This run uses the IHP SG13G2 PDK with a modified .lib file. The gates' delay, capacitance and power values were changed, so the results differ from those of the original IHP SG13G2. The other PDK files (.lef, .gds, wire RC) are unchanged.

`config.mk`:
```
export PLATFORM = ihp-sg13g2
export DESIGN_NAME = seq_divider
export DESIGN_NICKNAME = d
export VERILOG_FILES = /design/src/rtl/div_pkg.sv /design/src/rtl/div_step.sv /design/src/rtl/seq_divider.sv
export SDC_FILE = /design/constraint.sdc
export NUM_CORES = 1
export LEC_CHECK = 0
export BUFFER_PORTS_ARGS = -buffer_cell sg13g2_buf_4
export CAP_MARGIN = 15
export CORE_MARGIN = 20
export CORE_UTILIZATION = 56
export CTS_BUF_LIST = sg13g2_buf_8 sg13g2_buf_16
export CTS_CLUSTER_SIZE = 6
export DETAILED_ROUTE_END_ITERATION = 8
export GPL_TIMING_DRIVEN = 0
export LIB_FILES = /design/modified/sg13g2_stdcell_typ_1p20V_25C.lib
export PLACE_DENSITY = 0.83
export SETUP_SLACK_MARGIN = 0.05
export SLEW_MARGIN = 30
export SYNTH_ARGS = -nofsm -noshare
export SYNTH_HDL_FRONTEND = slang
export SYNTH_SLANG_ARGS = --single-unit
```
`constraint.sdc`:
```
create_clock -name clk -period 2.1 [get_ports clk]
set_input_delay 0.105 -clock clk [delete_from_list [all_inputs] [get_ports clk]]
set_output_delay 0.105 -clock clk [all_outputs]
set_load 0.03 [all_outputs]
```
`src/rtl/div_pkg.sv`:
```
// Shared constants and FSM encoding for the sequential restoring divider.
package div_pkg;

  localparam int N_W_DEFAULT   = 13;
  localparam int D_W_DEFAULT   = 6;
  localparam int CNT_W_DEFAULT = $clog2(N_W_DEFAULT + 1);

  typedef enum logic [1:0] {
    IDLE = 2'd0,
    CALC = 2'd1,
    FIX  = 2'd2
  } state_t;

endpackage

```
`src/rtl/div_step.sv`:
```
// One combinational restoring-division step: shift in a dividend bit, trial-subtract the divisor.
module div_step #(
  parameter int D_W = 6
) (
  input  logic [D_W-1:0] rem,
  input  logic           bit_in,
  input  logic [D_W-1:0] dvs,
  output logic [D_W-1:0] rem_nx,
  output logic           q_bit
);

  logic        [D_W:0]   shifted;
  logic signed [D_W+1:0] diff;
  logic                  unused_diff;

  // The shifted value never exceeds 2*dvs-1, so both kept results fit back into D_W bits.
  always_comb begin
    shifted = {rem, bit_in};
    diff    = $signed({1'b0, shifted}) - $signed({2'b00, dvs});
    q_bit   = ~diff[D_W+1];
    rem_nx  = q_bit ? diff[D_W-1:0] : shifted[D_W-1:0];
  end

  assign unused_diff = diff[D_W];

endmodule

```
`src/rtl/seq_divider.sv`:
```
// Sequential restoring divider, one quotient bit per clock, start/busy/done handshake.
// Optional two's-complement mode is built when SEQ_DIVIDER_SIGNED_EN is defined.
module seq_divider
  import div_pkg::*;
#(
  parameter int N_W = N_W_DEFAULT,
  parameter int D_W = D_W_DEFAULT
) (
  input  logic           clk,
  input  logic           rst,
  input  logic           start,
  input  logic           t,
  input  logic [N_W-1:0] A,
  input  logic [D_W-1:0] B,
  output logic           busy,
  output logic           done,
  output logic [N_W-1:0] Q,
  output logic [D_W-1:0] R,
  output logic           dbz,
  output logic           ovf
);

  localparam int CNT_W = $clog2(N_W + 1);

  state_t           state;
  state_t           state_nx;
  logic [CNT_W-1:0] cnt;
  logic             accept;
  logic             b_zero;

  logic [N_W-1:0]   work;
  logic [D_W-1:0]   rem;
  logic [D_W-1:0]   dvs;
  logic             dbz_pend;

  logic [N_W-1:0]   a_mag;
  logic [D_W-1:0]   b_mag;
  logic [N_W-1:0]   fix_q;
  logic [D_W-1:0]   fix_r;
  logic [D_W-1:0]   rem_nx;
  logic             q_bit;

  assign accept = (state == IDLE) && start;
  assign b_zero = (B == '0);

`ifdef SEQ_DIVIDER_SIGNED_EN
  localparam logic signed [N_W-1:0] A_MIN = {1'b1, {(N_W-1){1'b0}}};

  function automatic logic [N_W-1:0] neg_n(input logic [N_W-1:0] x);
    return ~x + N_W'(1);
  endfunction

  function automatic logic [D_W-1:0] neg_d(input logic [D_W-1:0] x);
    return ~x + D_W'(1);
  endfunction

  logic a_neg;
  logic b_neg;
  logic ovf_det;
  logic q_neg;
  logic r_neg;
  logic ovf_pend;

  // Magnitude of the most negative dividend is 2^(N_W-1), still representable unsigned.
  assign a_neg   = t & A[N_W-1];
  assign b_neg   = t & B[D_W-1];
  assign ovf_det = t && (A == A_MIN) && (B == '1);
  assign a_mag   = a_neg ? neg_n(A) : A;
  assign b_mag   = b_neg ? neg_d(B) : B;
  assign fix_q   = q_neg ? neg_n(work) : work;
  assign fix_r   = (r_neg && (rem != '0)) ? neg_d(rem) : rem;

  always_ff @(posedge clk) begin
    if (accept) begin
      q_neg    <= !b_zero && (a_neg ^ b_neg);
      r_neg    <= !b_zero && a_neg;
      ovf_pend <= ovf_det;
    end
  end

  always_ff @(posedge clk or posedge rst) begin
    if (rst) begin
      ovf <= 1'b0;
    end else if (state == FIX) begin
      ovf <= ovf_pend;
    end
  end
`else
  logic unused_t;

  assign unused_t = t;
  assign a_mag    = A;
  assign b_mag    = B;
  assign fix_q    = work;
  assign fix_r    = rem;
  assign ovf      = 1'b0;
`endif

  div_step #(
    .D_W (D_W)
  ) u_step (
    .rem    (rem),
    .bit_in (work[N_W-1]),
    .dvs    (dvs),
    .rem_nx (rem_nx),
    .q_bit  (q_bit)
  );

  always_ff @(posedge clk or posedge rst) begin
    if (rst) begin
      state <= IDLE;
      cnt   <= '0;
    end else begin
      state <= state_nx;
      if (accept) begin
        cnt <= CNT_W'(N_W);
      end else if (state == CALC) begin
        cnt <= cnt - CNT_W'(1);
      end
    end
  end

  always_comb begin
    state_nx = state;
    unique case (state)
      IDLE:    if (start) state_nx = b_zero ? FIX : CALC;
      CALC:    if (cnt == CNT_W'(1)) state_nx = FIX;
      FIX:     state_nx = IDLE;
      default: state_nx = IDLE;
    endcase
  end

  // Dividend register doubles as the quotient shift register; divide-by-zero preloads the answer.
  always_ff @(posedge clk) begin
    if (accept) begin
      dbz_pend <= b_zero;
      dvs      <= b_mag;
      if (b_zero) begin
        work <= '1;
        rem  <= A[D_W-1:0];
      end else begin
        work <= a_mag;
        rem  <= '0;
      end
    end else if (state == CALC) begin
      work <= {work[N_W-2:0], q_bit};
      rem  <= rem_nx;
    end
  end

  always_ff @(posedge clk or posedge rst) begin
    if (rst) begin
      busy <= 1'b0;
      done <= 1'b0;
      Q    <= '0;
      R    <= '0;
      dbz  <= 1'b0;
    end else begin
      busy <= (state == CALC);
      done <= (state == FIX);
      if (state == FIX) begin
        Q   <= fix_q;
        R   <= fix_r;
        dbz <= dbz_pend;
      end
    end
  end

endmodule

```
`ihp-sg13g2_excerpts/config.mk`:
```
# From ihp-sg13g2/config.mk (excerpt)
# The design's config.mk overrides what is set with ?=.
export DONT_USE_CELLS += \
sg13g2_lgcp_1 \
sg13g2_sighold \
sg13g2_slgcp_1 \
sg13g2_dfrbp_2
export IO_PLACER_V ?= Metal2
export IO_PLACER_H ?= Metal3
export CORE_MARGIN ?= 17.5
export PLACE_DENSITY ?= 0.65
export MIN_ROUTING_LAYER    ?= Metal2
export MAX_ROUTING_LAYER    ?= Metal5
```
`ihp-sg13g2_excerpts/tech.lef`:
```
# From ihp-sg13g2/lef/sg13g2_tech.lef (excerpt)
LAYER Metal1
  TYPE ROUTING ;
  DIRECTION HORIZONTAL ;
  PITCH 0.42 ;
  WIDTH 0.16 ;
END Metal1
LAYER Metal2
  TYPE ROUTING ;
  DIRECTION VERTICAL ;
  PITCH 0.48 ;
  WIDTH 0.20 ;
END Metal2
LAYER Metal3
  TYPE ROUTING ;
  DIRECTION HORIZONTAL ;
  PITCH 0.42 ;
  WIDTH 0.20 ;
END Metal3
LAYER Metal4
  TYPE ROUTING ;
  DIRECTION VERTICAL ;
  PITCH 0.48 ;
  WIDTH 0.20 ;
END Metal4
LAYER Metal5
  TYPE ROUTING ;
  DIRECTION HORIZONTAL ;
  PITCH 0.42 ;
  WIDTH 0.20 ;
END Metal5
# From ihp-sg13g2/lef/sg13g2_stdcell.lef (excerpt)
SITE CoreSite
  CLASS CORE ;
  SIZE 0.48 BY 3.78 ;
END CoreSite
```
`ihp-sg13g2_excerpts/setRC.tcl`:
```
# From ihp-sg13g2/setRC.tcl (excerpt)
# kohm/um and pF/um, for estimates until the routed wires are extracted.
set_layer_rc -layer Metal2 -resistance 2.53519E-03 -capacitance 1.69121E-04
set_layer_rc -layer Metal3 -resistance 1.54329E-03 -capacitance 1.82832E-04
set_layer_rc -layer Metal4 -resistance 6.31424E-04 -capacitance 1.66454E-04
set_layer_rc -layer Metal5 -resistance 6.84051E-04 -capacitance 8.57431E-05
set_wire_rc -signal -resistance 2.07259E-03 -capacitance 1.73072E-04
set_wire_rc -clock -resistance 2.48603E-03 -capacitance 1.44812E-04
```
`ihp-sg13g2_excerpts/modified/cells.lib`:
```
/* modified .lib (not the original values) */
/* Excerpt of the modified library that the flow read. It holds, for a selection of cell families,
   the type with the most instances after synthesis of the first run. It also covers part of the
   worst setup path after synthesis of the first run. Delay tables are given for some arcs of that
   path, cut to the rows and columns near its slews and loads. Of an arc's conditions, only those
   that set its delay on the path are kept. The other tables are samples, cut to their first index
   points. Everything else is left out. */
/* /design/modified/sg13g2_stdcell_typ_1p20V_25C.lib (modified) */
library (sg13g2_stdcell_typ_1p20V_25C) {
  delay_model : table_lookup;
  capacitive_load_unit (1,pf);
  leakage_power_unit : "1pW";
  time_unit : "1ns";
  voltage_unit : "1V";
  input_threshold_pct_fall : 50;
  input_threshold_pct_rise : 50;
  nom_voltage : 1.2;
  output_threshold_pct_fall : 50;
  output_threshold_pct_rise : 50;
  slew_lower_threshold_pct_fall : 20;
  slew_lower_threshold_pct_rise : 20;
  slew_upper_threshold_pct_fall : 80;
  slew_upper_threshold_pct_rise : 80;
  power_lut_template (POWER_7x7ds1) {
    variable_1 : input_transition_time;
    variable_2 : total_output_net_capacitance;
  }
  lu_table_template (TIMING_DELAY_7x7ds1) {
    variable_1 : input_net_transition;
    variable_2 : total_output_net_capacitance;
  }
  power_lut_template (passive_POWER_7x1ds1) {
    variable_1 : input_transition_time;
  }
  cell (sg13g2_a221oi_1) {
    area : 14.5152;
    pin (Y) {
      direction : "output";
      function : "!((A1*A2)+(B1*B2)+C1)";
      timing () {
        related_pin : "B2";
        timing_sense : negative_unate;
        timing_type : combinational;
        when : "(A1 * !A2 * B1 * !C1)";
        cell_rise (TIMING_DELAY_7x7ds1) {
          index_1 ("0.0186, 0.0966");
          index_2 ("0.001, 0.0234, 0.039");
          values ( \
            "0.111629, 0.319176, 0.461919", \
            "0.141718, 0.351094, 0.494183" \
          );
        }
      }
    }
    pin (A1) {
      direction : "input";
      capacitance : 0.00287755;
    }
    pin (A2) {
      direction : "input";
      capacitance : 0.0029124;
    }
    pin (B1) {
      direction : "input";
      capacitance : 0.00283679;
    }
    pin (B2) {
      direction : "input";
      capacitance : 0.00292997;
    }
    pin (C1) {
      direction : "input";
      capacitance : 0.00277022;
    }
  }
  cell (sg13g2_a22oi_1) {
    area : 10.8486;
    cell_leakage_power : 270.787;
    pin (Y) {
      direction : "output";
      function : "!((A1*A2)+(B1*B2))";
    }
    pin (A1) {
      direction : "input";
      capacitance : 0.0030105;
    }
    pin (A2) {
      direction : "input";
      capacitance : 0.00300282;
    }
    pin (B1) {
      direction : "input";
      capacitance : 0.00294673;
    }
    pin (B2) {
      direction : "input";
      capacitance : 0.00292493;
    }
  }
  cell (sg13g2_and2_1) {
    area : 9.072;
    cell_leakage_power : 238.065;
    pin (X) {
      direction : "output";
      function : "(A*B)";
      timing () {
        related_pin : "A";
        timing_sense : positive_unate;
        timing_type : combinational;
        cell_rise (TIMING_DELAY_7x7ds1) {
          index_1 ("0.0186, 0.0966");
          index_2 ("0.001, 0.0234");
          values ( \
            "0.0967943, 0.19722", \
            "0.143791, 0.245638" \
          );
        }
      }
    }
    pin (A) {
      direction : "input";
      capacitance : 0.00221203;
    }
    pin (B) {
      direction : "input";
      capacitance : 0.00220642;
    }
  }
  cell (sg13g2_buf_1) {
    area : 7.2576;
    cell_leakage_power : 186.436;
    pin (X) {
      direction : "output";
      function : "A";
      timing () {
        related_pin : "A";
        timing_sense : positive_unate;
        timing_type : combinational;
        cell_rise (TIMING_DELAY_7x7ds1) {
          index_1 ("0.0186, 0.0966, 0.174");
          index_2 ("0.001, 0.0234");
          values ( \
            "0.055168, 0.128", \
            "0.0921015, 0.165643", \
            "0.115205, 0.189565" \
          );
        }
      }
    }
    pin (A) {
      direction : "input";
      capacitance : 0.00205968;
    }
  }
  cell (sg13g2_dfrbpq_1) {
    area : 48.9888;
    cell_leakage_power : 786.195;
    pin (Q) {
      direction : "output";
      function : "IQ";
      timing () {
        related_pin : "CLK";
        timing_sense : non_unate;
        timing_type : rising_edge;
        cell_fall (TIMING_DELAY_7x7ds1) {
          index_1 ("0.0186, 0.0966");
          index_2 ("0.001, 0.0234");
          values ( \
            "0.168171, 0.227939", \
            "0.209164, 0.26907" \
          );
        }
      }
    }
    pin (CLK) {
      direction : "input";
      capacitance : 0.00304665;
      internal_power () {
        rise_power (passive_POWER_7x1ds1) {
          index_1 ("0.0186, 0.0966");
          values ( \
            "0.00994212, 0.00959445" \
          );
        }
      }
    }
    pin (D) {
      direction : "input";
      capacitance : 0.00156158;
    }
    pin (RESET_B) {
      direction : "input";
      capacitance : 0.00559533;
    }
    ff (IQ,IQN) {
      clear : "RESET_B'";
      clocked_on : "CLK";
      next_state : "D";
    }
  }
  cell (sg13g2_inv_1) {
    area : 5.4432;
    cell_leakage_power : 112.776;
    pin (Y) {
      direction : "output";
      function : "!(A)";
      timing () {
        related_pin : "A";
        timing_sense : negative_unate;
        timing_type : combinational;
        cell_rise (TIMING_DELAY_7x7ds1) {
          index_1 ("0.0186, 0.0966, 0.174");
          index_2 ("0.001, 0.0234");
          values ( \
            "0.0308471, 0.127345", \
            "0.0597501, 0.191068", \
            "0.074189, 0.241545" \
          );
        }
      }
    }
    pin (A) {
      direction : "input";
      capacitance : 0.00226529;
    }
  }
  cell (sg13g2_mux2_1) {
    area : 18.144;
    cell_leakage_power : 455.727;
    pin (X) {
      direction : "output";
      function : "(!S*A0)+(S*A1)";
      timing () {
        related_pin : "A0";
        timing_sense : positive_unate;
        timing_type : combinational;
        cell_rise (TIMING_DELAY_7x7ds1) {
          index_1 ("0.0186, 0.0966");
          index_2 ("0.001, 0.0234, 0.039");
          values ( \
            "0.0816506, 0.154637, 0.200513", \
            "0.118354, 0.191684, 0.23766" \
          );
        }
      }
      internal_power () {
        related_pin : "S";
        rise_power (POWER_7x7ds1) {
          index_1 ("0.0186, 0.0966, 0.174");
          index_2 ("0.001, 0.0234");
          values ( \
            "0.00535529, 0.00557985", \
            "0.0053014, 0.00551457", \
            "0.005283, 0.00545439" \
          );
        }
      }
    }
    pin (A0) {
      direction : "input";
      capacitance : 0.00236347;
    }
    pin (A1) {
      direction : "input";
      capacitance : 0.00245192;
    }
    pin (S) {
      direction : "input";
      capacitance : 0.00429276;
    }
  }
  cell (sg13g2_nand2b_1) {
    area : 9.072;
    cell_leakage_power : 160.772;
    pin (Y) {
      direction : "output";
      function : "!(!A_N*B)";
    }
    pin (A_N) {
      direction : "input";
      capacitance : 0.00233187;
    }
    pin (B) {
      direction : "input";
      capacitance : 0.00314638;
    }
  }
  cell (sg13g2_nand4_1) {
    area : 10.8864;
    pin (Y) {
      direction : "output";
      function : "!(A*B*C*D)";
      timing () {
        related_pin : "C";
        timing_sense : negative_unate;
        timing_type : combinational;
        cell_fall (TIMING_DELAY_7x7ds1) {
          index_1 ("0.0186, 0.0966, 0.174");
          index_2 ("0.001, 0.0234");
          values ( \
            "0.0776059, 0.251972", \
            "0.102743, 0.28136", \
            "0.120308, 0.306907" \
          );
        }
      }
    }
    pin (A) {
      direction : "input";
      capacitance : 0.00298587;
    }
    pin (B) {
      direction : "input";
      capacitance : 0.00313075;
    }
    pin (C) {
      direction : "input";
      capacitance : 0.00315023;
    }
    pin (D) {
      direction : "input";
      capacitance : 0.00311931;
    }
  }
  cell (sg13g2_nor2_1) {
    area : 7.2576;
    cell_leakage_power : 111.117;
    pin (Y) {
      direction : "output";
      function : "!(A+B)";
    }
    pin (A) {
      direction : "input";
      capacitance : 0.0031319;
    }
    pin (B) {
      direction : "input";
      capacitance : 0.00300663;
    }
  }
  cell (sg13g2_nor2b_2) {
    area : 12.7008;
    pin (Y) {
      direction : "output";
      function : "!(A+!B_N)";
      timing () {
        related_pin : "B_N";
        timing_sense : positive_unate;
        timing_type : combinational;
        cell_fall (TIMING_DELAY_7x7ds1) {
          index_1 ("0.0186, 0.0966, 0.174");
          index_2 ("0.001, 0.0468, 0.078");
          values ( \
            "0.095968, 0.177794, 0.227291", \
            "0.146371, 0.229635, 0.279225", \
            "0.18013, 0.265307, 0.315022" \
          );
        }
      }
    }
    pin (A) {
      direction : "input";
      capacitance : 0.0058418;
    }
    pin (B_N) {
      direction : "input";
      capacitance : 0.00276088;
    }
  }
  cell (sg13g2_o21ai_1) {
    area : 9.072;
    cell_leakage_power : 158.3;
    pin (Y) {
      direction : "output";
      function : "!((A1+A2)*B1)";
      timing () {
        related_pin : "A1";
        timing_sense : negative_unate;
        timing_type : combinational;
        cell_fall (TIMING_DELAY_7x7ds1) {
          index_1 ("0.174, 0.3294");
          index_2 ("0.001, 0.0234, 0.039");
          values ( \
            "0.155503, 0.356896, 0.474112", \
            "0.192843, 0.44037, 0.570815" \
          );
        }
      }
      internal_power () {
        related_pin : "B1";
        rise_power (POWER_7x7ds1) {
          index_1 ("0.0186, 0.0966, 0.174");
          index_2 ("0.001, 0.0234");
          values ( \
            "0.00170888, 0.00222709", \
            "0.00155412, 0.00198893", \
            "0.00170374, 0.00184296" \
          );
        }
      }
    }
    pin (A1) {
      direction : "input";
      capacitance : 0.00333783;
    }
    pin (A2) {
      direction : "input";
      capacitance : 0.00330719;
    }
    pin (B1) {
      direction : "input";
      capacitance : 0.00317753;
    }
  }
  cell (sg13g2_or3_1) {
    area : 12.7008;
    cell_leakage_power : 178.008;
    pin (X) {
      direction : "output";
      function : "(A+B+C)";
      timing () {
        related_pin : "C";
        timing_sense : positive_unate;
        timing_type : combinational;
        cell_rise (TIMING_DELAY_7x7ds1) {
          index_1 ("0.0966, 0.174");
          index_2 ("0.001, 0.0234");
          values ( \
            "0.145456, 0.250679", \
            "0.181209, 0.288291" \
          );
        }
      }
    }
    pin (A) {
      direction : "input";
      capacitance : 0.0022051;
    }
    pin (B) {
      direction : "input";
      capacitance : 0.00214849;
    }
    pin (C) {
      direction : "input";
      capacitance : 0.00204262;
    }
  }
  cell (sg13g2_tiehi) {
    area : 7.2576;
    cell_leakage_power : 60.3887;
    pin (L_HI) {
      direction : "output";
      function : "1";
    }
  }
  cell (sg13g2_xnor2_1) {
    area : 14.5152;
    cell_leakage_power : 233.72;
    pin (Y) {
      direction : "output";
      function : "!(A^B)";
      timing () {
        related_pin : "B";
        timing_sense : positive_unate;
        timing_type : combinational;
        when : "A";
        cell_rise (TIMING_DELAY_7x7ds1) {
          index_1 ("0.174, 0.3294, 0.6408");
          index_2 ("0.001, 0.0234, 0.039");
          values ( \
            "0.201987, 0.316901, 0.388966", \
            "0.252043, 0.371101, 0.44282", \
            "0.321753, 0.451933, 0.523957" \
          );
        }
      }
    }
    pin (A) {
      direction : "input";
      capacitance : 0.00601532;
    }
    pin (B) {
      direction : "input";
      capacitance : 0.00544449;
    }
  }
}
```
# results with the modified .lib
-- Word level (Yosys, flattened, before mapping)
Index checks and enable logic that the tools add are counted.
Widths: inputs -> output; s select.
- output and inout port bits: 23
- bits of input ports: 23
- bits in registers: 54
- word-level logic and storage cells: 37
- bitwise gates (word level): 1
- reductions and logical operators: 5
- $add $sub $neg: 2
- eq/ne operators: 5
- mux-type cells: 13
- operators with widths (kind ; count):
    $mux 13 ; 3
    $mux 6 ; 4
    $mux 4 ; 2
    $sub 7x6->8 ; 1
    $logic_not 6->1 ; 1
    $mux 2 ; 3
    $eq 4x1->1 const B ; 1
    $pmux 2 s2 ; 1
    $sub 4x1->4 const B ; 1
    $eq 2x1->1 const B ; 1
    $eq 2x2->1 const B ; 1
    $logic_not 2->1 ; 1
    $ne 2x1->1 const B ; 1
    $ne 2x2->1 const B ; 1
    $reduce_and 2->1 ; 1
    $reduce_bool 2->1 ; 1
    $logic_and 1x1->1 ; 1
    $not 1->1 ; 1

-- Logic depth before layout (Yosys ltp)
Gate-level depths: netlist of the first run.
- depth in word-level cells: 4
- mapped depth: 7
- gate-level depth less buffers: 7

-- Cells and area by module
Synthesis of the first run repeated with hierarchy kept, for this count alone.
- cells, all modules: 270
- area total of the unflattened synthesis: 5134.6 µm²
- by module, submodules not included (module ; seq. area each (µm²) ; times used ; cells an instance ; area an instance (µm²)):
    seq_divider ; 2645.4 ; 1 ; 207 ; 4463.3
    div_step ; 0.0 ; 1 ; 63 ; 671.3

-- Worst setup path after synthesis of the first run
Ideal clock, no wire load.
- path kind: reg2reg
- from: reg dvs[0]
- to: reg rem[5], in the netlist fix_r[5]
- slack: 424 ps
- data required time: 1952 ps
- stages on the path, launching flop included: 8
- path buffers: 0
- setup time: 148 ps
- period minus slack after synthesis: 1676 ps
- arrival: 1527 ps
- cell sequence: dfrbpq_1 > nor2b_2 > a221oi_1 > o21ai_1 > o21ai_1 > xnor2_1 > or3_1 > nand4_1
- cells in the longest elaborated chain, start to end: 4
- RTL lines (what ; RTL line ; source):
    from (decl) ; seq_divider.sv:33 ; logic [D_W-1:0] dvs;
    from (signal assigned) ; seq_divider.sv:137 ; dvs <= b_mag;
    $sub 7x6->8 ; div_step.sv:19 ; diff = $signed({1'b0, shifted}) - $signed({2'b00, dvs});
    $mux 6 ; div_step.sv:21 ; rem_nx = q_bit ? diff[D_W-1:0] : shifted[D_W-1:0];
    $mux 6 ; seq_divider.sv:145 ; end else if (state == CALC) begin
    $mux 6 ; seq_divider.sv:135 ; if (accept) begin
    to (signal assigned) ; seq_divider.sv:140 ; rem <= A[D_W-1:0];
    to (signal assigned) ; seq_divider.sv:147 ; rem <= rem_nx;
    to (decl) ; seq_divider.sv:32 ; logic [D_W-1:0] rem;
No other way between the ends. The select of a mux whose other input is x is not followed.
A chain may end at the register's enable or synchronous reset.

-- Final worst setup path of the first run
- from: reg work[12], in the netlist fix_q[12]
- to: reg rem[5], in the netlist fix_r[5]
- cells in the longest elaborated chain, start to end: 4
- RTL lines (what ; RTL line ; source):
    from (decl) ; seq_divider.sv:31 ; logic [N_W-1:0] work;
    from (signal assigned) ; seq_divider.sv:142 ; work <= a_mag;
    from (signal assigned) ; seq_divider.sv:146 ; work <= {work[N_W-2:0], q_bit};
    $sub 7x6->8 ; div_step.sv:19 ;
    $mux 6 ; div_step.sv:21 ;
    $mux 6 ; seq_divider.sv:145 ;
    $mux 6 ; seq_divider.sv:135 ;
No other way between the ends. The select of a mux whose other input is x is not followed.

-- Use of the excerpt's cells after synthesis of the first run
- instances and area (cell type ; count ; area of all instances (µm²)):
    dfrbpq_1 ; 54 ; 2645.4
    o21ai_1 ; 27 ; 244.9
    mux2_1 ; 25 ; 453.6
    nand2b_1 ; 21 ; 190.5
    nor2_1 ; 18 ; 130.6
    a22oi_1 ; 15 ; 162.7
    buf_1 ; 14 ; 101.6
    inv_1 ; 8 ; 43.5
    xnor2_1 ; 6 ; 87.1
    and2_1 ; 4 ; 36.3
    or3_1 ; 3 ; 38.1
    nand4_1 ; 3 ; 32.7
    a221oi_1 ; 2 ; 29.0
    nor2b_2 ; 1 ; 12.7
    tiehi ; 1 ; 7.3
    other types (11) ; 51 ; 479.0
    all cells ; 253 ; 4695.1

-- Cell delays on the worst setup path before layout of the first run
Ideal clock, no wire load.
- path kind: reg2reg
- clock arrival at the launching flip-flop: 0.0000 ns
- arc by arc (cell type ; arc ; edges ; input transition (ns) ; load capacitance (pF) ; cell delay (ns)):
    dfrbpq_1 ; CLK to Q ; rise to fall ; 0.0000 ; 0.0082 ; 0.1776
    nor2b_2 ; B_N to Y ; fall to fall ; 0.0383 ; 0.0171 ; 0.1377
    a221oi_1 ; B2 to Y ; fall to rise ; 0.0645 ; 0.0137 ; 0.2478
    o21ai_1 ; A1 to Y ; rise to fall ; 0.2484 ; 0.0060 ; 0.2238
    o21ai_1 ; A2 to Y ; fall to rise ; 0.1413 ; 0.0055 ; 0.2321
    xnor2_1 ; B to Y ; rise to rise ; 0.1852 ; 0.0054 ; 0.2281
    or3_1 ; C to X ; rise to rise ; 0.1668 ; 0.0033 ; 0.1887
    nand4_1 ; C to Y ; rise to fall ; 0.0472 ; 0.0016 ; 0.0913
- arrival: 1.5271 ns
- data required time: 1.9515 ns
- slack: 0.4244 ns

# results with the modified .lib
==> results.md, run 1 <==
* Multi-input logic area at 1890 um^2
* Clock skew at 4.20 ps
* Simple logic cell fraction of the synthesized area at 16.5%
* Routed WL at 8810 um
* Slew @ Worst Pin at 313 ps
* Vias in the first global route at 2,203
* Placer Congestion at 0.476
* CTS tree: done
* CTS max path bufs at 2
* Max Fclk at 521 MHz
* Primary FF master, synth: dfrbpq_1
* Synth Cell Area at 4700 um^2
* Total of max-cap violations at 0
* Register bit total from synthesis at 54
* H-tree depth at 3
* Diode count at 0
* Post-cts resize count at 0
* Clk root buf: buf_8
* Crit Reg-Reg Startpoint: fix_q[12]
* Hold Path Class: in2reg
* Global-route wire length before repair at 14,100 um
* Final instance area at 5860 um^2
* Most common cell after layout, fill and taps aside: dfrbpq_1
* PwrDens at 649 nW/um^2
* Crit. Startpoint: fix_q[12]
* Synth warnings at 1
* # Taps at 0
* Skew-Pair Late Insertion Delay at 190 ps
* Clk sinks at 54
* Critical hold path startpoint: B[5]
* RSZ-0062 raised after global routing: false
* Commonest non-fill, non-tap cells in the layout: dfrbpq_1 (54), buf_4 (43), buf_1 (33)
* Final nets at 374
* Core ar. at 7930 um^2
* WL Metal3 at 3860 um
* IO Count at 46
* CP max FO at 5
* Peak supply drop at 0.00705 V
* Fin crit share at 91.4%
* Setup ws final at 180 ps
* Drt drc at 0
* Hpwl dp at 7040 um
* Setup violators final at 0
* Critical Path AT at 1970 ps
* WL Metal2 at 4560 um
* DRT Pass-1 Iters at 4
* FP Rows at 23
* Req. time, crit path at 2150 ps
* Routed wire per std cell at 25.1 um
* Syn_area_per_cell at 18.6 um^2
* Post-synthesis compound-gate area fraction at 11.5%
* Leak at 219 nW
* Metal4 routed WL at 359 um
* Final hold vios at 0
* Num CTS Buffers at 9
* XOR/XNOR share of the synthesized area at 2.16%
* Die Area at 17,300 um^2
* Vias per Instance at 5.96
* Starting Density at 59.2%
* Outcome: complete, no violations
* Die extent in y at 132 um
* Final TNS setup at 0 ps
* Mapped Cells at 253
* Count of cell types in the netlist at 26
* Final min period at 1920 ps
* Final antenna-violating net count at 0
* Hold WS at 122 ps
* Reg clk slew, reported paths at 40 ps
* Final count of pins violating max slew at 0
* Ratio of cells with drive above 1 in the final layout at 15.4%
* Gr ovfl total at 0
* Post-synthesis mux area share at 10.1%
* Max-fanout violation count at 0
* Sequential area share after synthesis at 56.3%
* Crit. End Element: flop
* Initial antenna violation count at 0
* Port buffer count at 43
* Rel. slew slack at 87.5%
* Largest family of logic cells by synthesized area: simple AND/OR/NAND/NOR gates
* Layout fillers at 348
* GRT Total Usage at 7.32%
* Reg area at 2650 um^2
* Largest net degree at the start of global routing at 9
* Kind of critical path: reg2reg
* Iteration-0 DRC count of the detailed router at 114
* Area growth syn-to-layout at 24.8%
* Die Wd at 132 um
* Startpoint types: flop
* Area after DPL at 5620 um^2
* DR vias at 2,091
* Worst slack at placement at 174 ps
## synthesized netlist by cell type, drive strengths merged (4+ instances only)
master  count  share of area, %
a21oi       7               1.4
a22oi      15               3.5
and2        4              0.77
buf        14               2.2
dfrbpq     54                56
inv         8              0.93
mux2       26                10
nand2      11               1.7
nand2b     21               4.1
nand3      15               2.9
nor2       18               2.8
nor2b       7               1.4
o21ai      27               5.2
xnor2       6               1.9
## per-stage QoR
step | util (%) | total power [mW] | instances
2_1_floorplan | - | 2.81 | 278
3_5_place_dp | 70.9 | 3.28 | 338
3_3_place_gp | 69.4 | 3.20 | 321
5_1_grt | 73.9 | 4.03 | 351
4_1_cts | 73.8 | 3.80 | 349
6_report | 73.9 | 3.80 | 351
## critical path: stages (launching register included)
cell	delay, ps
dfrbpq_1	280
nor2b_2	130
a221oi_1	270
o21ai_1	270
o21ai_1	270
xnor2_1	250
or3_1	210
nand4_1	100
## area by class of cell
type	count	area share (%)
Tie cell	27	3.34
Timing Repair Buffer	62	13.0
Sequential cell	54	45.1
Clock inverter	2	0.186
Buffer	14	1.73
Inverter	8	0.743
Multi-Input combinational cell	175	32.3
Clock buffer	9	3.62
## power by group
| group | switching [mW] | internal (mW) |
|---|---|---|
| Combinational | 0.733 | 0.537 |
| Clock | 0.236 | 0.283 |
| Sequential | 0.219 | 1.79 |
| Total | 1.19 | 2.61 |
## registers in the layout, summed over array words and instances (netlist names)
| name | flops |
|---|---|
| done | 1 |
| fix_q | 13 |
| dbz_pend | 1 |
| fix_r | 6 |
| busy | 1 |
| R | 6 |
| dvs | 6 |
| dbz | 1 |
| state | 2 |
| Q | 13 |
| cnt | 4 |
## cells by family (layout without fill, tap and decap cells)
kind of cell           after synthesis  in the layout
other                                2             27
buffers and inverters               22             95
multiplexers                        26             26
AND/OR/NAND/NOR                     88             88
XOR/XNOR                             7              7
flip-flops                          54             54
AO/OA/AOI/OAI                       54             54
## worst paths after layout
path                            slack (ps)  cells past startpoint       end
worst min-delay path                   120                      2    dvs[5]
worst min register to register         340                      2    cnt[0]
max in group asynchronous             1200                      5      R[3]
min in group asynchronous              310                      3      busy
worst max register to register         180                      7  fix_r[5]
worst max-delay path                   180                      7  fix_r[5]
## per-layer routing
| metal | up-vias | track usage (%) | share of wire [%] |
|---|---|---|---|
| Metal1 | 1100 | - | - |
| Metal2 | 916 | 19.0 | 52 |
| Metal3 | 71 | 11.2 | 44 |
| Metal4 | 4 | 0.0814 | 4.1 |
| Metal5 | - | 0 | 0.31 |
## timing repair
| item | 4_1_cts | 5_1_grt |
|---|---|---|
| hold buffers | 0 | 0 |
| setup buffers | 0 | 2 |
| setup endpoints to repair | 0 | 1 |
Power figures use the tool's default switching activity.
==> inputs of run 2 (changes only) <==
- BUFFER_PORTS_ARGS: -buffer_cell sg13g2_buf_4 -> unset
- CORE_UTILIZATION: 56 -> 61
- DONT_BUFFER_PORTS: unset -> 1
# results with the modified .lib
==> run 2 against run 1 <==
Against the previous run:
- combinational power shrank 27%
- core utilization shrank 1.6 points
- clock power is essentially flat
- global-route usage is essentially flat
- register-to-register slack gained 30 ps
- worst setup slack gained 25 ps
- sequential cell count is the same
- sequential power grew 8%
- routed wire length shrank 4.3%
- sequential share of layout area grew 5.2 points
==> results.md, run 2 (synthesis gave the netlist of run 1 again) <==
* Final count of pins violating max slew at 0
* Final Power at 3.62 mW
* DRT Pass-1 Iters at 4
* Switching portion of total power at 31.8%
* PwrDens at 690 nW/um^2
* Skew-Pair Late Insertion Delay at 190 ps
* Worst slack at placement at 175 ps
* Area growth syn-to-layout at 11.9%
* Setup ws final at 206 ps
* Final nets at 333
* NetSw at 1.15 mW
* H-tree depth at 3
* Crit Reg-Reg Startpoint: fix_r[1]
* Routed WL at 8430 um
* Slowest cell on crit path: a221oi_1
* DR vias at 1,992
* Slew @ Worst Pin at 294 ps
* CTS max path bufs at 2
* Max-fanout violation count at 0
* Post-cts resize count at 0
* Clk root buf: buf_8
* Crit. End Element: flop
* Reg-to-reg slack, setup at 210 ps
* Num CTS Buffers at 9
* Rel. slew slack at 88.3%
* CP max FO at 5
* Final min period at 1890 ps
* Clock network fraction of design power at 14.2%
* Outcome: complete, no violations
* Commonest non-fill, non-tap cells in the layout: dfrbpq_1 (54), buf_1 (34), o21ai_1 (27)
* CTS tree: done
* Reg clk slew, reported paths at 40 ps
* R2R depth at 7
* Peak supply drop at 0.00320 V
* Port buffer count at 0
* Reg2reg end: fix_r[5]
* Layout fillers at 310
* Critical hold path startpoint: B[5]
* Most common cell after layout, fill and taps aside: dfrbpq_1
* Leak at 197 nW
* Diode count at 0
* Seq pwr share at 60.1%
* Final hold vios at 0
* Critical path's top delay family: compound AO/OA/AOI/OAI gates
* Setup violators final at 0
* Iteration-0 DRC count of the detailed router at 109
* Final instance area at 5250 um^2
* GRT Total Usage at 7.33%
* Clock skew at 5.78 ps
* # Taps at 0
* Global-route wire length before repair at 12,800 um
* Ratio of cells with drive above 1 in the final layout at 3.87%
* Hpwl dp at 6710 um
* Worst Path Buf+Inv at 1
* Final TNS setup at 0 ps
* Req. time, crit path at 2150 ps
* Hold Path Class: in2reg
* Multi-input logic area at 1890 um^2
* Gr ovfl total at 0
* Crit path cell chain: inv_1 -> a221oi_1 -> o21ai_1 -> o21ai_1 -> xnor2_1 -> or3_1 -> nand4_1
* Slowest stage delay, CP at 290 ps
* Critical Path Most Common Cell: o21ai_1
* Drt drc at 0
* Core ar. at 7260 um^2
* Die Wd at 128 um
* Vias in the first global route at 1,892
* FP Rows at 22
* Clk sinks at 54
* Initial antenna violation count at 0
* Worst hold stages at 1
* Hold_buf cts at 0
* Largest net degree at the start of global routing at 9
* Hold endpoint: dvs[5]
* IO Count at 46
* Cell-internal power at 2.47 mW
* Vias per Instance at 6.43
* Routed wire per std cell at 27.2 um
* Fin crit share at 90.2%
* Critical Path AT at 1950 ps
* RSZ-0062 raised after global routing: false
* Die extent in y at 128 um
* Startpoint types: flop
* Starting Density at 64.6%
* Kind of critical path: reg2reg
* Logic pwr share at 25.7%
* Total of max-cap violations at 0
* Max Fclk at 528 MHz
* Reg area at 2650 um^2
* Die Area at 16,300 um^2
* Area after DPL at 5000 um^2
* Placer Congestion at 0.480
* Final antenna-violating net count at 0
[run 2: cell types whose count changed in the layout (fill, tap and decap cells not counted)]
| cell | change |
|---|---|
| buf_4 | -43 |
| buf_1 | +1 |
| buf_2 | +1 |
[run 2: area by class of cell]
type | count | area share [%]
sequential | 54 | 50.3
multi-input combinational | 175 | 36.0
clock buffer | 9 | 4.04
tie | 27 | 3.73
timing repair buffer | 21 | 2.94
buffer | 14 | 1.93
inverter | 8 | 0.829
clock inverter | 2 | 0.207
[run 2: through the flow]
stage | std cells | util (%) | hold WS [ps]
floorplan | 278 | - | 234
global placement | 278 | 67.1 | 238
detailed placement | 295 | 68.8 | 247
CTS | 306 | 71.9 | 37.9
global route | 310 | 72.3 | 29.3
finish | 310 | 72.3 | 44.1
[run 2: timing repair]
item	CTS	global route
setup endpoints to repair	0	2
setup buffers	0	4
hold endpoints to repair	0	0
[run 2: power groups by stage]
stage	Sequential, mW	Combinational (mW)	Clock [mW]
floorplan	2.10	0.706	0
global route	2.22	1.05	0.561
finish	2.18	0.931	0.516
global placement	2.19	0.825	0
CTS	2.19	0.898	0.524
detailed placement	2.20	0.890	0
[run 2: routing by layer]
metal	track usage [%]	wire (um)
Metal4	0	386
Metal5	0	0
Metal2	18.6	4220
Metal3	11.6	3820
[run 2: worst max path at each step]
stage	from	end	slack [ps]	cells after the start
floorplan	dvs[0]	fix_r[5]	420	7
global placement	fix_q[12]	fix_r[5]	210	7
finish	fix_r[1]	fix_r[5]	210	7
CTS	fix_q[12]	fix_r[5]	160	7
global route	fix_r[1]	fix_r[5]	60	7
detailed placement	fix_q[12]	fix_r[5]	170	7
[run 2: worst reg2reg max path: stages (launching register included)]
cell      delay, ps
dfrbpq_1        260
inv_1           120
a221oi_1        290
o21ai_1         240
o21ai_1         290
xnor2_1         250
or3_1           210
nand4_1         100
==> inputs of run 3 (changes only) <==
- ABC_AREA: unset -> 1
- CORE_UTILIZATION: 61 -> 66
- PLACE_DENSITY: 0.83 -> 0.89
- clock period: 2.1 -> 2.4 ns (I/O delays scaled with it)
# results with the modified .lib
==> run 3 against run 2 <==
Against the previous run:
- register-to-register slack improved by 480 ps
- fmax grew 10%
- sequential share of layout area increased by 0.58 points
- synthesized cell count is 14% higher
- largest cell class unchanged
- combinational power up 9.6%
- design area fell by 1.1%
- largest power group unchanged
- clock power fell by 11%
- via count increased by 1.4%
==> results.md, run 3 <==
* Starting Density at 70.5%
* Commonest non-fill, non-tap cells in the layout: dfrbpq_1 (54), a21oi_1 (52), inv_1 (42)
* Reg-to-reg slack, setup at 680 ps
* Top cells by count, synth: dfrbpq_1 (54), a21oi_1 (52), nor2_1 (41)
* Hold endpoint: dvs[4]
* Mapped Cells at 288
* Gr ovfl total at 0
* Synth warnings at 1
* Setup violators final at 0
* Reg clk slew, reported paths at 30 ps
* Startpoint types: flop
* Area after DPL at 4970 um^2
* WL Metal2 at 4270 um
* Crit. End Element: flop
* Peak supply drop at 0.00453 V
* Critical Path AT at 1770 ps
* Max-fanout violation count at 0
* Req. time, crit path at 2460 ps
* R2R depth at 9
* Total of max-cap violations at 0
* Final Power at 3.36 mW
* Iteration-0 DRC count of the detailed router at 99
* Area growth syn-to-layout at 11.1%
* Hold Path Class: in2reg
* Initial antenna violation count at 0
* Top Metal Used: Metal4
* WL Metal3 at 3750 um
* Final TNS setup at 0 ps
* Num CTS Buffers at 9
* # Taps at 0
* Crit Reg-Reg Startpoint: state[0]
* Fin cells at 340
* Drt drc at 0
* Max Fclk at 583 MHz
* Synth Cell Area at 4670 um^2
* Final count of pins violating max slew at 0
* Ratio of cells with drive above 1 in the final layout at 9.41%
* Most numerous cell in the Yosys netlist: dfrbpq_1
* Worst hold stages at 1
* CP max FO at 8
* PwrDens at 647 nW/um^2
* Core ar. at 6630 um^2
* Final min period at 1720 ps
* Hpwl dp at 6710 um
* Die Wd at 124 um
* Clk sinks at 54
* Global-route wire length before repair at 13,300 um
* Final nets at 363
* Die Area at 15,400 um^2
* Register bit total from synthesis at 54
* Top post-synthesis cells by area: dfrbpq_1 (57%), a21oi_1 (10%), nor2_1 (6.4%), inv_1 (4.7%), a22oi_1 (3.2%)
* Kind of critical path: reg2reg
* Primary FF master, synth: dfrbpq_1
* Metal4 routed WL at 405 um
* CTS tree: done
* Final hold vios at 0
* Reg2reg end: fix_r[5]
* Clk root buf: buf_8
* Outcome: complete, no violations
* Most common cell after layout, fill and taps aside: dfrbpq_1
* Leak at 162 nW
* Final instance area at 5190 um^2
* Fin crit share at 71.5%
* Cell count after placement at 329
* Routed WL at 8420 um
* Post-CTS Setup Bufs at 0
* IO Count at 46
* Slew @ Worst Pin at 325 ps
* Port buffer count at 0
* Routed wire per std cell at 24.8 um
* Vias per Instance at 5.94
* H-tree depth at 3
* Placer Congestion at 0.535
* Vias in the first global route at 2,053
* Sequential area share after synthesis at 56.6%
* Syn_area_per_cell at 16.2 um^2
* Layout fillers at 269
* Critical hold path startpoint: B[4]
* Largest net degree at the start of global routing at 9
* Count of cell types in the netlist at 27
* DRT Pass-1 Iters at 4
* Die extent in y at 124 um
* DR vias at 2,019
* RSZ-0062 raised after global routing: false
* Hold_buf cts at 0
* CTS max path bufs at 2
* Skew-Pair Late Insertion Delay at 190 ps
* Clock skew at 3.60 ps
* Final antenna-violating net count at 0
* Synth top area share at 56.6%
* Post-cts resize count at 0
* Diode count at 0
* GRT Total Usage at 7.77%
* FP Rows at 21
* Rel. slew slack at 87.0%
* Post-synth top area cell: dfrbpq_1
==> run 3: cell types whose count changed after synthesis, sizes merged, moves of 3 or more <==
cell	previous run	this run
a21oi	7	53
and2	4	0
inv	8	45
mux2	26	4
nand2	11	27
nand2b	21	7
nand3	15	9
nand4	3	0
nor2	18	42
nor2b	7	1
o21ai	27	4
or3	3	0
==> run 3: layout make-up <==
class	instances	area, um^2	area share (%)
flip-flops and latches	54	2650	50.9
inverters	45	283	5.45
clock buffers	9	212	4.09
multi-input cells	173	1610	31.1
plain buffers	14	116	2.24
repair buffers	16	116	2.24
clock inverters	2	10.9	0.210
tie cells	27	196	3.77
==> run 3: through the flow <==
step | util (%) | setup WS [ps] | hold WS, ps
3_5_place_dp | 75.0 | 741 | 265
2_1_floorplan | - | 1100 | 261
3_3_place_gp | 73.2 | 957 | 262
6_report | 78.4 | 684 | 68.7
4_1_cts | 78.4 | 722 | 59.3
5_1_grt | 78.4 | 557 | 53.7
==> run 3: worst max-delay path by stage <==
stage | start | to | slack [ps] | depth (start not counted)
6_report | state[0] | fix_r[5] | 680 | 9
2_1_floorplan | fix_r[0] | fix_q[0] | 1100 | 17
3_5_place_dp | state[0] | fix_r[5] | 740 | 9
5_1_grt | state[0] | fix_r[5] | 560 | 9
4_1_cts | state[0] | fix_r[5] | 720 | 9
3_3_place_gp | rst | Q[1] | 960 | 1
==> run 3: kinds of logic after synthesis <==
family	Yosys count	share of synthesized area, %
simple gates	87	15.2
compound gates	73	15.0
buf+inv	59	8.54
flops	54	56.6
xor+xnor	9	2.80
mux	4	1.55
other cells	2	0.311
==> run 3: critical path: stages (launching register included) <==
cell and delay (ps):
dfrbpq_1 210, inv_1 100, nor2_1 300, inv_1 130
nand2_1 190, inv_4 110, buf_2 130, buf_1 170
a21oi_1 160, a22oi_1 80
==> run 3: where the power goes <==
group,internal (mW),total [mW],switching (mW)
clock network,0.247,0.460,0.213
registers,1.58,1.88,0.299
logic,0.353,1.02,0.671
total,2.18,3.36,1.18
==> run 3: routing by layer <==
metal   global-route usage, %  vias up
Metal5                      0        -
Metal4                      0        0
Metal3                   11.8       64
Metal2                   20.3      906
Metal1                      -     1049
